[src/rtl/irq_trap_scheduler.sv]
// Interrupt entry/exit sequencer for the 3-stage core: synchronises and latches interrupt edges,
// arbitrates by fixed priority, waits for a safe MW commit slot, then issues one trap to the CSR file.
module irq_trap_scheduler #(
  parameter int NUM_IRQ     = 2,
  parameter int SYNC_STAGES = 2,
  parameter int CAUSE_BASE  = 16,
  parameter int ACK_TIMEOUT = 15
) (
  input  logic               clk,
  input  logic               reset,
  input  logic [NUM_IRQ-1:0] interrupt,
  input  logic [NUM_IRQ-1:0] irq_mask,
  input  logic               global_ie,
  input  logic               commit_valid,
  input  logic               commit_is_br,
  input  logic               commit_is_mret,
  input  logic [31:0]        commit_pc,
  input  logic               trap_ack,
  output logic               trap_req,
  output logic               trap_flush,
  output logic [31:0]        trap_epc,
  output logic [31:0]        trap_cause,
  output logic               in_handler,
  output logic               ack_timeout
);

  localparam int ID_W = (NUM_IRQ > 1) ? $clog2(NUM_IRQ) : 1;

  typedef enum logic [2:0] {
    S_IDLE,
    S_ARM,
    S_TRAP,
    S_WAIT_ACK,
    S_HANDLER
  } state_t;

  state_t state_q, state_d;

  logic [SYNC_STAGES-1:0][NUM_IRQ-1:0] sync_q;
  logic [NUM_IRQ-1:0] sync_prev_q;
  logic [NUM_IRQ-1:0] irq_edge;
  logic [NUM_IRQ-1:0] pending_q, pending_clr;
  logic [NUM_IRQ-1:0] eligible;
  logic [ID_W-1:0]    winner, id_q;
  logic [3:0]         cnt_q, cnt_d;
  logic               take_trap;
  logic               safe_slot;

  assign irq_edge  = sync_q[SYNC_STAGES-1] & ~sync_prev_q;
  assign eligible  = pending_q & irq_mask & {NUM_IRQ{global_ie}};
  assign safe_slot = commit_valid & ~commit_is_br & ~commit_is_mret;

  // Lowest set index wins: scan from the top so the last hit is the highest priority.
  always_comb begin
    winner = '0;
    for (int i = NUM_IRQ - 1; i >= 0; i--) begin
      if (eligible[i]) winner = ID_W'(i);
    end
  end

  // NOTE: every signal assigned in always_comb gets a default first, so no path leaves it unassigned
  // and no latch is inferred.
  always_comb begin
    state_d     = state_q;
    cnt_d       = cnt_q;
    take_trap   = 1'b0;
    ack_timeout = 1'b0;
    pending_clr = '0;
    unique case (state_q)
      S_IDLE: begin
        if (eligible != '0) state_d = S_ARM;
      end
      S_ARM: begin
        if (eligible == '0) begin
          state_d = S_IDLE;
        end else if (safe_slot) begin
          state_d   = S_TRAP;
          take_trap = 1'b1;
        end
      end
      S_TRAP: begin
        pending_clr[id_q] = 1'b1;
        cnt_d             = '0;
        state_d           = trap_ack ? S_HANDLER : S_WAIT_ACK;
      end
      S_WAIT_ACK: begin
        if (trap_ack) begin
          state_d = S_HANDLER;
        end else if (cnt_q == 4'(ACK_TIMEOUT - 1)) begin
          // Abandon the trap; the claimed line is deliberately not re-pended.
          ack_timeout = 1'b1;
          state_d     = S_IDLE;
        end else begin
          cnt_d = cnt_q + 4'd1;
        end
      end
      S_HANDLER: begin
        if (commit_valid && commit_is_mret) state_d = S_IDLE;
      end
      default: state_d = S_IDLE;
    endcase
  end

  assign trap_req   = (state_q == S_TRAP);
  assign trap_flush = (state_q == S_TRAP);
  assign in_handler = (state_q == S_HANDLER);

  // NOTE: sequential state uses non-blocking assignments so every flop samples pre-edge values;
  // reset is asynchronous, so outputs decoded from state drop in the same cycle reset rises.
  always_ff @(posedge clk or posedge reset) begin
    if (reset) begin
      state_q     <= S_IDLE;
      sync_q      <= '0;
      sync_prev_q <= '0;
      pending_q   <= '0;
      id_q        <= '0;
      cnt_q       <= '0;
      trap_epc    <= '0;
      trap_cause  <= '0;
    end else begin
      state_q     <= state_d;
      sync_q      <= {sync_q[SYNC_STAGES-2:0], interrupt};
      sync_prev_q <= sync_q[SYNC_STAGES-1];
      // A new edge outranks the claim clear on the same line.
      pending_q   <= (pending_q & ~pending_clr) | irq_edge;
      cnt_q       <= cnt_d;
      if (take_trap) begin
        id_q       <= winner;
        trap_epc   <= commit_pc + 32'd4;
        trap_cause <= {1'b1, 31'(CAUSE_BASE + int'(winner))};
      end
    end
  end

endmodule

[config.mk]
export PLATFORM = asap7
export DESIGN_NAME = irq_trap_scheduler
export DESIGN_NICKNAME = d
export VERILOG_FILES = /design/src/rtl/irq_trap_scheduler.sv
export SDC_FILE = /design/constraint.sdc
export NUM_CORES = 1
export LEC_CHECK = 0
export ABC_AREA = 1
export BUFFER_PORTS_ARGS = -buffer_cell BUFx4_ASAP7_75t_R
export CAP_MARGIN = 40
export CORE_MARGIN = 1
export CORE_UTILIZATION = 40
export CORNER = TC
export DETAILED_ROUTE_END_ITERATION = 8
export PLACE_DENSITY_LB_ADDON = 0.1
export SYNTH_ARGS = -nofsm -noshare
export SYNTH_HDL_FRONTEND = slang
export SYNTH_SLANG_ARGS = --single-unit
[constraint.sdc]
# times in ps, capacitances in fF
create_clock -name clk -period 575 [get_ports clk]
set_input_delay 57.5 -clock clk [delete_from_list [all_inputs] [get_ports clk]]
set_output_delay 57.5 -clock clk [all_outputs]
set_load 3 [all_outputs]
==> qor.csv, run 1 <==
stage,metric,value,unit
synthesis,yosys_register_bits,49,
place,dpl.hpwl,806.4,um
synthesis,avgSynthCellArea,0.1246,sq um
timing,fin_worst_skew,4.099,ps
cells_and_area,final_util,0.5035,
worst_setup_path,worstSetupStartpointType,flop,
pwr,power_leakage,0.04300,uW
die,die_h,13.27,um
timing,slew_headroom,0.3076,
cells_and_area,syn_to_final_growth,23.18,%
synthesis,synth_adder_area_share,0,
worst_setup_path,reg2reg_slack,209,ps
synthesis,synth_top_area_frac,0.3655,
clock_tree,clock_path_buffers,2,
die,die_x,13.27,um
clock_tree,cts-buffers-inserted,5,
pwr,p_int,281.6,uW
global_routing,track_usage,0.06897,
pwr,clockPowerShare,0.140,
die,core_area,124.3,sq um
timing,rsz0062_at_grt,no,
detailed_routing,route.detailed.drc,0,
clock_tree,clockRootBuffer,BUFx4,
clock_tree,ctsHoldBuffers,0,
synthesis,ys_top_cells_by_area,"DFFASRHQNx1 37%, NAND2x1 12%, NOR2x1 6.7%",
clock_tree,h-tree-depth,2,
pwr,swShare,0.3768,
synthesis,synth_xor_xnor_area_share,0.07889,
global_routing,grt_overflow,0,
synthesis,async_flop_share,1.000,
place,io_buffers,81,
synthesis,netlist_area,50.83,sq um
synthesis,ys_warn_count,1,
worst_hold_path,hp-class,in -> reg,
clock_tree,clkLatencyLatePin,58,ps
die,rows,41,
worst_setup_path,cp_data_arrival_time,406,ps
worst_setup_path,setup.worst_path.class,reg -> reg,
pwr,peakVddDrop,0.003274,V
synthesis,syn_inst,408,
worst_setup_path,required,615,ps
synthesis,synth_area_leader_cell,DFFASRHQNx1,
pwr,combPwrFrac,0.512,
global_routing,grt_start_max_net_pins,50,
synthesis,synth-simple-area-share,0.2989,
worst_setup_path,crit_fanout,40,
cells_and_area,final_layout_size_suffix_gt1_frac,0.2687,
pwr,power_density,7218,nW/um^2
timing,hold_viol,0,
synthesis,synth_comb_area_leader,simple AND/OR/NAND/NOR gates,
timing,worst_pin_slew,221.6,ps
clock_tree,clk_pin_slew_worst_paths,27,ps
detailed_routing,vias_per_cell,5.613,
clock_tree,cts_tree,done,
timing,fmax,2732,MHz
die,initial_core_util,0.4088,
worst_setup_path,cp-end-kind,flop,
timing,maxSlewViolCount,0,
synthesis,ys_types,29,
synthesis,synth_compound_area_frac,0.1222,
detailed_routing,wl_per_cell,1.574,um
synthesis,synthFlopType,DFFASRHQNx1,
cells_and_area,fin_nets,578,
timing,min_period_over_period,0.6365,
worst_setup_path,reg2reg_depth,8,
pwr,switching_power,170.3,uW
detailed_routing,dr.first_iter.drc_count,51,
detailed_routing,antenna_left,0,
job,drv_cap,0,
worst_hold_path,hold_path_depth,2,
cells_and_area,num_antenna_cells,0,
global_routing,grt_pass1_vias,3346,
global_routing,grt_pass1_wl,1.556,mm
pwr,power_frac_seq,0.348,
timing,setup_viol,0,
clock_tree,postCtsSetupBuffers,0,
timing,tns,0,ps
die,die-area,176.1,sq um
place,gp_congestion,0.5043,
timing,fin_crit,366.0,ps
clock_tree,cts_resized,0,
status,outcome,"complete, no violations",
clock_tree,cts.sinks,49,
detailed_routing,dr.pass1.iters,2,
die,num_io_pins,111,
detailed_routing,wl,973,um
synthesis,seq_area_frac_synth,0.3655,
detailed_routing,dr_total_vias,3469,
==> registers in the layout, summed over array words and instances (netlist names) <==
name / cells
pending_q: 2
state_q: 3
trap_cause: 2
sync_q: 4
cnt_q: 4
sync_prev_q: 2
trap_epc: 32
==> synthesized netlist by cell type, types with 4 or more instances <==
cell type,instances
AO21x1,25
INVx1,73
AND3x1,9
NAND2x1,68
AND2x2,14
DFFASRHQNx1,49
BUFx2,34
AOI21x1,6
OR3x1,6
XOR2x2,17
NAND3x1,4
OA21x2,4
NAND2x2,4
XNOR2x2,8
OAI21x1,23
NOR3x1,10
NOR2x1,39
==> per-stage QoR <==
step,setup WS [ps],instances,hold WS (ps),instance area [sq um],total power (uW)
after detailed placement,195.2,608,47.79,61.47,393.2
final,209.0,618,20.12,62.61,451.9
after CTS,212.7,616,1.766,62.46,456.2
after floorplan,306.9,484,46.63,54.15,318.0
after global routing,188.8,618,16.34,62.61,470.2
after global placement,201.1,608,46.87,61.47,392.3
==> power by group through the flow <==
stage	registers (uW)	clock network, uW	logic, uW
2_1_floorplan	159	0	159
3_3_place_gp	160	0	232
3_5_place_dp	160	0	233
4_1_cts	157	65.0	234
5_1_grt	159	67.2	244
6_report	157	63.3	231
==> critical path, cell delays in order, from the launching register on <==
cell	delay, ps
DFFASRHQNx1	73
INVx2	18
AND3x1	26
INVx1	10
AOI21x1	36
NAND2x2	77
INVx2	58
OAI21x1	23
NAND2x1	14
==> path summary, 6_finish.rpt <==
| path | start | to |
|---|---|---|
| max | state_q[0]$_DFFE_PP0P_ | trap_epc[27]$_DFFE_PP0P_ |
| min | interrupt[1] | sync_q[1]$_DFF_PP0_ |
| max reg2reg | state_q[0]$_DFFE_PP0P_ | trap_epc[27]$_DFFE_PP0P_ |
| min reg2reg | sync_q[0]$_DFF_PP0_ | sync_q[2]$_DFF_PP0_ |
| max in group asynchronous | reset | trap_epc[7]$_DFFE_PP0P_ |
| min in group asynchronous | reset | cnt_q[3]$_DFFE_PP0P_ |
==> placed cells by master, fill, tap and decap left out <==
master	synthesis	final
AO21x1	25	25
NOR2x1	39	39
AO31x2	1	1
BUFx4	0	86
AND5x1	1	1
NAND3x1	4	4
XOR2x2	17	17
AND3x1	9	9
INVx1	73	72
NOR2x2	1	1
OAI21x1	23	23
OA21x2	4	4
BUFx3	2	1
AOI21x1	6	6
TIELOx1	1	29
NOR3x1	10	10
TIEHIx1	1	49
BUFx10	0	2
AND2x2	14	14
NAND2x1	68	68
NAND2x2	4	4
DFFASRHQNx1	49	49
OR4x1	1	1
BUFx2	34	3
OR3x1	6	6
XNOR2x2	8	8
AND4x1	1	1
INVx2	2	3
==> cell families (layout without fill, tap and decap cells) <==
| kind of cell | count (synthesis) | in the layout |
|---|---|---|
| AOI/OAI and AO/OA | 59 | 59 |
| xor gates and xnor gates | 25 | 25 |
| buffers and inverters | 115 | 167 |
| DFF | 49 | 49 |
| other | 2 | 78 |
| and+or+nand+nor | 158 | 158 |
==> cell type report <==
cell class	count	area, sq um
Fill cell	747	61.73
Multi-Input combinational cell	242	25.41
Tap cell	82	2.391
Clock buffer	8	0.9914
Sequential cell	49	18.57
Timing Repair Buffer	84	8.500
Tie cell	78	3.412
Inverter	75	3.324
==> layer usage <==
metal	routed length, um	GRT usage
M7	0	0
M6	0	0
M5	58	0.02713
M4	84	0.02708
M3	459	0.1355
M2	370	0.1499
Note: power is estimated with default switching activity, not from simulation.
==> run 2, diff against run 1 <==
Settings changed: ABC_AREA 1 to 0.
Clock period 575 ps to 330 ps, I/O delays scaled along.
==> run 2 against run 1 <==
Net effect: final cell count is 11% lower; die area is 9.2% lower; clock power increased by 44%; largest cell class unchanged; worst setup slack lost 180 ps; utilization is 2.2 points higher; combinational power increased by 75%; register-to-register slack worse by 160 ps; worst hold slack worse by 17 ps; sequential power increased by 91%.
==> qor.csv, run 2 <==
stage,metric,value,unit,change
cells_and_area,syn_to_final_growth,29.16,%,
pwr,power_frac_seq,0.377,,+0.029
detailed_routing,wl,884,um,-9.1%
die,die_h,12.65,um,-4.7%
synthesis,ys_warn_count,1,,unchanged
die,die_x,12.65,um,-4.7%
timing,tns,0,ps,unchanged
pwr,swShare,0.3758,,-0.0009380
detailed_routing,dr.pass1.iters,2,,unchanged
timing,setup_viol,0,,unchanged
synthesis,synth_top_area_frac,0.4095,,+0.04405
synthesis,synthFlopType,DFFASRHQNx1,,
clock_tree,cts.sinks,49,,unchanged
timing,fmax,3292,MHz,
synthesis,yosysMostFrequentCell,INVx1,,
pwr,clockPowerShare,0.114,,-0.026
detailed_routing,dr_total_vias,3225,,-7.0%
cells_and_area,top_register,trap_epc,,
die,rows,39,,-4.9%
clock_tree,clk_pin_slew_worst_paths,52,ps,+25 ps
detailed_routing,antenna_left,0,,unchanged
timing,slew_headroom,0.3156,,+0.008057
place,io_buffers,81,,unchanged
die,core_area,111.5,sq um,-10%
pwr,power_density,13570,nW/um^2,+88%
timing,worst_pin_slew,219.0,ps,-2.578 ps
cells_and_area,fin_nets,514,,-11%
worst_setup_path,required,297,ps,-318 ps
worst_setup_path,reg2reg_slack,45,ps,-164 ps
synthesis,seq_area_frac_synth,0.4095,,+0.04405
clock_tree,cts_resized,0,,unchanged
synthesis,avgSynthCellArea,0.1370,sq um,+10%
clock_tree,cts_tree,done,,
synthesis,yosys_register_bits,49,,unchanged
pwr,switching_power,298.8,uW,+75%
place,gp_congestion,0.5327,,+5.6%
detailed_routing,vias_per_cell,5.864,,+4.5%
pwr,peakVddDrop,0.004733,V,+45%
timing,fin_crit,303.7,ps,
synthesis,ys_types,34,,+17%
pwr,p_int,496.2,uW,+76%
synthesis,netlist_area,45.36,sq um,-11%
synthesis,async_flop_share,1.000,,unchanged
clock_tree,clkLatencyLatePin,61,ps,+3 ps
die,num_io_pins,111,,unchanged
place,dpl.hpwl,678.2,um,-16%
synthesis,synth_area_leader_cell,DFFASRHQNx1,,
pwr,combPwrFrac,0.508,,-0.004
worst_hold_path,hp-class,in -> reg,,
worst_setup_path,cp-end-kind,output port,,
timing,min_period_over_period,0.9204,,
cells_and_area,final_cell_area,58.58,sq um,-6.4%
cells_and_area,seqCellArea,18.57,sq um,unchanged
pwr,power_leakage,0.04391,uW,+2.1%
die,initial_core_util,0.4070,,-0.001792
timing,rsz0062_at_grt,no,,
clock_tree,clockRootBuffer,BUFx2,,
place,post_dp_cell_area,56.21,sq um,-8.6%
synthesis,ys_top_cells_by_area,"DFFASRHQNx1 41%, OA21x2 8.3%, BUFx2 6.4%",,
die,die-area,160.0,sq um,-9.2%
worst_setup_path,worstSetupStartpointType,flop,,
clock_tree,h-tree-depth,2,,unchanged
detailed_routing,route.detailed.drc,0,,unchanged
worst_setup_path,crit_fanout,10,,-75%
global_routing,track_usage,0.06862,,-0.0003513
clock_tree,cts-buffers-inserted,5,,unchanged
clock_tree,clock_path_buffers,2,,unchanged
detailed_routing,dr.first_iter.drc_count,83,,+63%
worst_setup_path,setup.worst_path.class,reg -> out,,
timing,hold_slack,2.841,ps,-17.28 ps
cells_and_area,multi_input_area,20.92,sq um,-18%
detailed_routing,wl_per_cell,1.607,um,+2.1%
cells_and_area,largest_reg_flops,32,,unchanged
global_routing,grt_overflow,0,,unchanged
cells_and_area,final_common_cell,BUFx4,,
cells_and_area,top_regs,"trap_epc x32, cnt_q x4, sync_q x4",,
global_routing,grt_pass1_wl,1.455,mm,-6.5%
global_routing,grt_pass1_vias,3223,,-3.7%
job,drv_cap,0,,unchanged
cells_and_area,final_cell_mix,"81 x BUFx4, 51 x INVx1, 49 x DFFASRHQNx1, 49 x TIEHIx1, 37 x OA21x2",,
synthesis,syn_inst,331,,-19%
timing,fin_worst_skew,6.453,ps,+2.354 ps
cells_and_area,num_antenna_cells,0,,unchanged
cells_and_area,n_fill_cell,655,,-12%
synthesis,synth_commonest_cells,"52 x INVx1, 49 x DFFASRHQNx1, 40 x BUFx2",,
timing,maxSlewViolCount,0,,unchanged
global_routing,grt_start_max_net_pins,50,,unchanged
status,outcome,"complete, no violations",,
cells_and_area,final_layout_size_suffix_gt1_frac,0.3983,,+0.1296
timing,hold_viol,0,,unchanged
worst_setup_path,cp_data_arrival_time,271,ps,-135 ps
run 2: final cells by class:
cell class / count / share of cell area
multi-input cells: 183 / 0.3571
flip-flops and latches: 49 / 0.3171
repair buffers: 102 / 0.1702
tie cells: 78 / 0.05824
inverters: 52 / 0.03907
well taps: 78 / 0.03883
clock inverters: 3 / 0.01319
clock buffers: 5 / 0.006222
run 2: timing repair:
| item | in CTS | in global routing |
|---|---|---|
| endpoints found under the hold margin | 13 | 0 |
| setup buffers | 0 | 0 |
| hold buffers | 17 | 0 |
run 2: layer usage:
metal,up-vias,GRT usage,wire [um]
M7,-,0,0
M6,0,0,0
M5,0,0.02788,48
M4,62,0.03362,92
M3,176,0.1316,417
M2,1741,0.1461,326
M1,1246,-,-
run 2: power by group through the flow:
stage               Sequential (uW)  Clock, uW  Combinational (uW)
floorplan                       296          0                 280
global placement                306          0                 403
detailed placement              307          0                 403
CTS                             300       93.9                 408
global route                    305       98.4                 424
finish                          300       90.9                 404
run 2: per-stage QoR:
step | util | cells | setup slack (ps) | power, uW
6_report | 0.5256 | 550 | 26.28 | 795.0
5_1_grt | 0.5256 | 550 | 9.164 | 827.4
3_5_place_dp | 0.5043 | 525 | 42.59 | 710.2
4_1_cts | 0.5256 | 550 | 23.36 | 802.7
3_3_place_gp | 0.5043 | 525 | 44.29 | 709.1
2_1_floorplan | - | 407 | 65.99 | 575.9
run 2: worst paths after layout:
path                       cells after the start              startpoint                       end
setup reg to reg                               5  state_q[0]$_DFFE_PP0P_  trap_epc[10]$_DFFE_PP0P_
hold reg to reg                                1     sync_q[0]$_DFF_PP0_       sync_q[2]$_DFF_PP0_
hold / removal                                 3            commit_valid    state_q[2]$_DFFE_PP0P_
setup / recovery                               3  state_q[1]$_DFFE_PP0P_                trap_flush
min in group asynchronous                      2                   reset   trap_epc[3]$_DFFE_PP0P_
max in group asynchronous                      2                   reset    state_q[1]$_DFFE_PP0P_
run 2: critical path: stages, from the launching register on:
cell and delay (ps):
DFFASRHQNx1 100, OR3x1 53, INVx1 22, BUFx4 32
run 2: kinds of logic after synthesis:
kind of cell / after synthesis / synth area share
other: 2 / 0.001929
buffers and inverters: 97 / 0.1273
XOR/XNOR: 26 / 0.09482
AO/OA/AOI/OAI: 61 / 0.1446
flip-flops: 49 / 0.4095
AND/OR/NAND/NOR: 96 / 0.2218
==> run 3, diff against run 2 <==
Settings changed: CORE_ASPECT_RATIO set to 2, SLEW_MARGIN set to 5.
Clock period 330 ps to 370 ps, I/O delays scaled along.
==> run 3 against run 2 <==
Net effect: worst hold slack better by 4.3 ps; sequential share of layout area is 0.071 points higher; worst setup slack better by 29 ps; critical path type unchanged; critical endpoint unchanged; highest routed layer unchanged.
==> qor.csv, run 3 (synthesized netlist as in run 2, its figures left out) <==
stage,metric,value,unit,change
status,outcome,"complete, no violations",,
timing,tns,0,ps,unchanged
worst_setup_path,crit_chain,BUFx3 > INVx1 > OR3x1 > INVx1 > BUFx4,,
clock_tree,clockRootBuffer,BUFx4,,
detailed_routing,wl_per_cell,1.625,um,+1.1%
worst_setup_path,slowest_stage,DFFASRHQNx1,,
clock_tree,clk_pin_slew_worst_paths,29,ps,-23 ps
worst_setup_path,crit_fanout,9,,-1
timing,maxSlewViolCount,0,,unchanged
place,gp_congestion,0.5477,,+2.8%
clock_tree,cts_resized,0,,unchanged
cells_and_area,syn_to_final_growth,28.87,%,
detailed_routing,wirelength_m2,295,um,-9.5%
clock_tree,h-tree-depth,2,,unchanged
clock_tree,cts-buffers-inserted,5,,unchanged
die,die_x,9.529,um,-25%
worst_setup_path,critical-path-max-stage-delay,65,ps,-35 ps
die,die_h,17.06,um,+35%
cells_and_area,largest_reg_flops,32,,unchanged
timing,rsz0062_at_grt,no,,
cells_and_area,final_cell_count_no_fill,570,,+3.6%
cells_and_area,final_cell_mix,"86 x BUFx4, 51 x INVx1, 49 x DFFASRHQNx1, 49 x TIEHIx1, 37 x OA21x2",,
timing,fin_crit,314.6,ps,
cells_and_area,final_util,0.5282,,+0.002554
global_routing,grt_pass1_vias,3256,,+1.0%
detailed_routing,antenna_left,0,,unchanged
timing,fin_worst_skew,3.382,ps,-3.071 ps
pwr,power_leakage,0.04343,uW,-1.1%
cells_and_area,final_layout_size_suffix_gt1_frac,0.3826,,-0.01570
cells_and_area,fin_nets,502,,-2.3%
global_routing,track_usage,0.07194,,+0.003316
pwr,power_density,12520,nW/um^2,-7.7%
timing,slew_headroom,0.2917,,-0.02392
worst_setup_path,crit_top_cell,INVx1,,
worst_setup_path,cp-end-kind,output port,,
place,dpl.hpwl,734.5,um,+8.3%
global_routing,grt_start_max_net_pins,50,,unchanged
cells_and_area,final_cell_area,58.45,sq um,-0.22%
detailed_routing,dr.pass1.iters,4,,+2
detailed_routing,dr_total_vias,3195,,-0.93%
timing,min_period_over_period,0.8501,,
timing,setup_viol,0,,unchanged
place,io_buffers,81,,unchanged
clock_tree,cts_tree,done,,
detailed_routing,dr.first_iter.drc_count,65,,-22%
worst_setup_path,cp_data_arrival_time,278,ps,+7 ps
timing,hold_viol,0,,unchanged
detailed_routing,vias_per_cell,5.605,,-4.4%
die,die-area,162.5,sq um,+1.6%
worst_setup_path,setup.worst_path.class,reg -> out,,
detailed_routing,route.detailed.drc,0,,unchanged
die,num_io_pins,111,,unchanged
worst_setup_path,required,333,ps,+36 ps
global_routing,grt_pass1_wl,1.478,mm,+1.6%
global_routing,grt_overflow,0,,unchanged
cells_and_area,top_register,trap_epc,,
worst_hold_path,hp-class,in -> reg,,
detailed_routing,wl_m4,93,um,+1.1%
job,drv_cap,0,,unchanged
detailed_routing,wl,926,um,+4.8%
clock_tree,clock_path_buffers,2,,unchanged
cells_and_area,final_common_cell,BUFx4,,
clock_tree,ctsHoldBuffers,4,,-13
timing,worst_pin_slew,226.7,ps,+7.654 ps
die,core_area,110.7,sq um,-0.71%
worst_setup_path,worstSetupStartpointType,flop,,
place,placed_cells,558,,+6.3%
detailed_routing,top_layer,M5,,
place,post_dp_cell_area,57.17,sq um,+1.7%
timing,fmax,3179,MHz,
worst_setup_path,reg2reg_slack,67,ps,+22 ps
pwr,peakVddDrop,0.002539,V,-46%
clock_tree,cts.sinks,49,,unchanged
clock_tree,postCtsSetupBuffers,0,,unchanged
cells_and_area,num_antenna_cells,0,,unchanged
clock_tree,clkLatencyLatePin,59,ps,-2 ps
detailed_routing,routed-wl-m3,472,um,+13%
die,rows,55,,+41%
die,initial_core_util,0.4099,,+0.002898
cells_and_area,top_regs,"trap_epc x32, cnt_q x4, sync_q x4",,
## run 3: cell types whose count changed in the layout (fill, tap and decap cells not counted), sizes merged
| cell | delta |
|---|---|
| BUF | -10 |
| CKINVDC | -2 |
## run 3: final timing paths
check / cells after the start / end / startpoint
worst max-delay path: 5 / trap_flush / state_q[2]$_DFFE_PP0P_
worst min-delay path: 3 / trap_epc[2]$_DFFE_PP0P_ / commit_pc[2]
worst max register to register: 5 / trap_epc[12]$_DFFE_PP0P_ / state_q[0]$_DFFE_PP0P_
worst min register to register: 1 / sync_q[2]$_DFF_PP0_ / sync_q[0]$_DFF_PP0_
max in group asynchronous: 2 / trap_epc[11]$_DFFE_PP0P_ / reset
min in group asynchronous: 2 / sync_prev_q[0]$_DFF_PP0_ / reset
## run 3: per-layer routing
layer / vias to the layer above / GRT usage
M1: 1220 / -
M2: 1710 / 0.1308
M3: 205 / 0.1537
M4: 60 / 0.03188
M5: 0 / 0.03481
M6: 0 / 0
M7: - / 0
## run 3: power by group
part           internal (uW)  switching, uW  leakage (uW)  total [uW]
combinational            192            176        0.0335         368
sequential               230           33.4       0.00869         264
clock                   46.7           53.3       0.00127         100
total                    470            263        0.0434         732
## run 3: metrics by stage
step | hold WS [ps] | setup WS (ps) | power [uW]
CTS | 5.548 | 55.88 | 737.4
global route | 4.901 | 44.74 | 759.0
global placement | 46.86 | 78.89 | 636.6
finish | 7.144 | 55.45 | 732.1
floorplan | 26.62 | 106.0 | 513.7
detailed placement | 47.90 | 75.04 | 638.1
## run 3: area by class of cell
type                            instances  area, sq um
Multi-Input combinational cell        183        20.92
Tie cell                               78        3.412
Clock inverter                          1       0.1021
Tap cell                              110        3.208
Inverter                               52        2.289
Fill cell                             639        52.21
Sequential cell                        49        18.57
Clock buffer                            7       0.8894
Timing Repair Buffer                   90        9.054
## run 3: worst max-delay path: cells and delay by family, from the launching register on
| family | cells | cell delay (ps) |
|---|---|---|
| buffers and inverters | 4 | 107 |
| flip-flops | 1 | 65 |
| AND/OR/NAND/NOR | 1 | 46 |
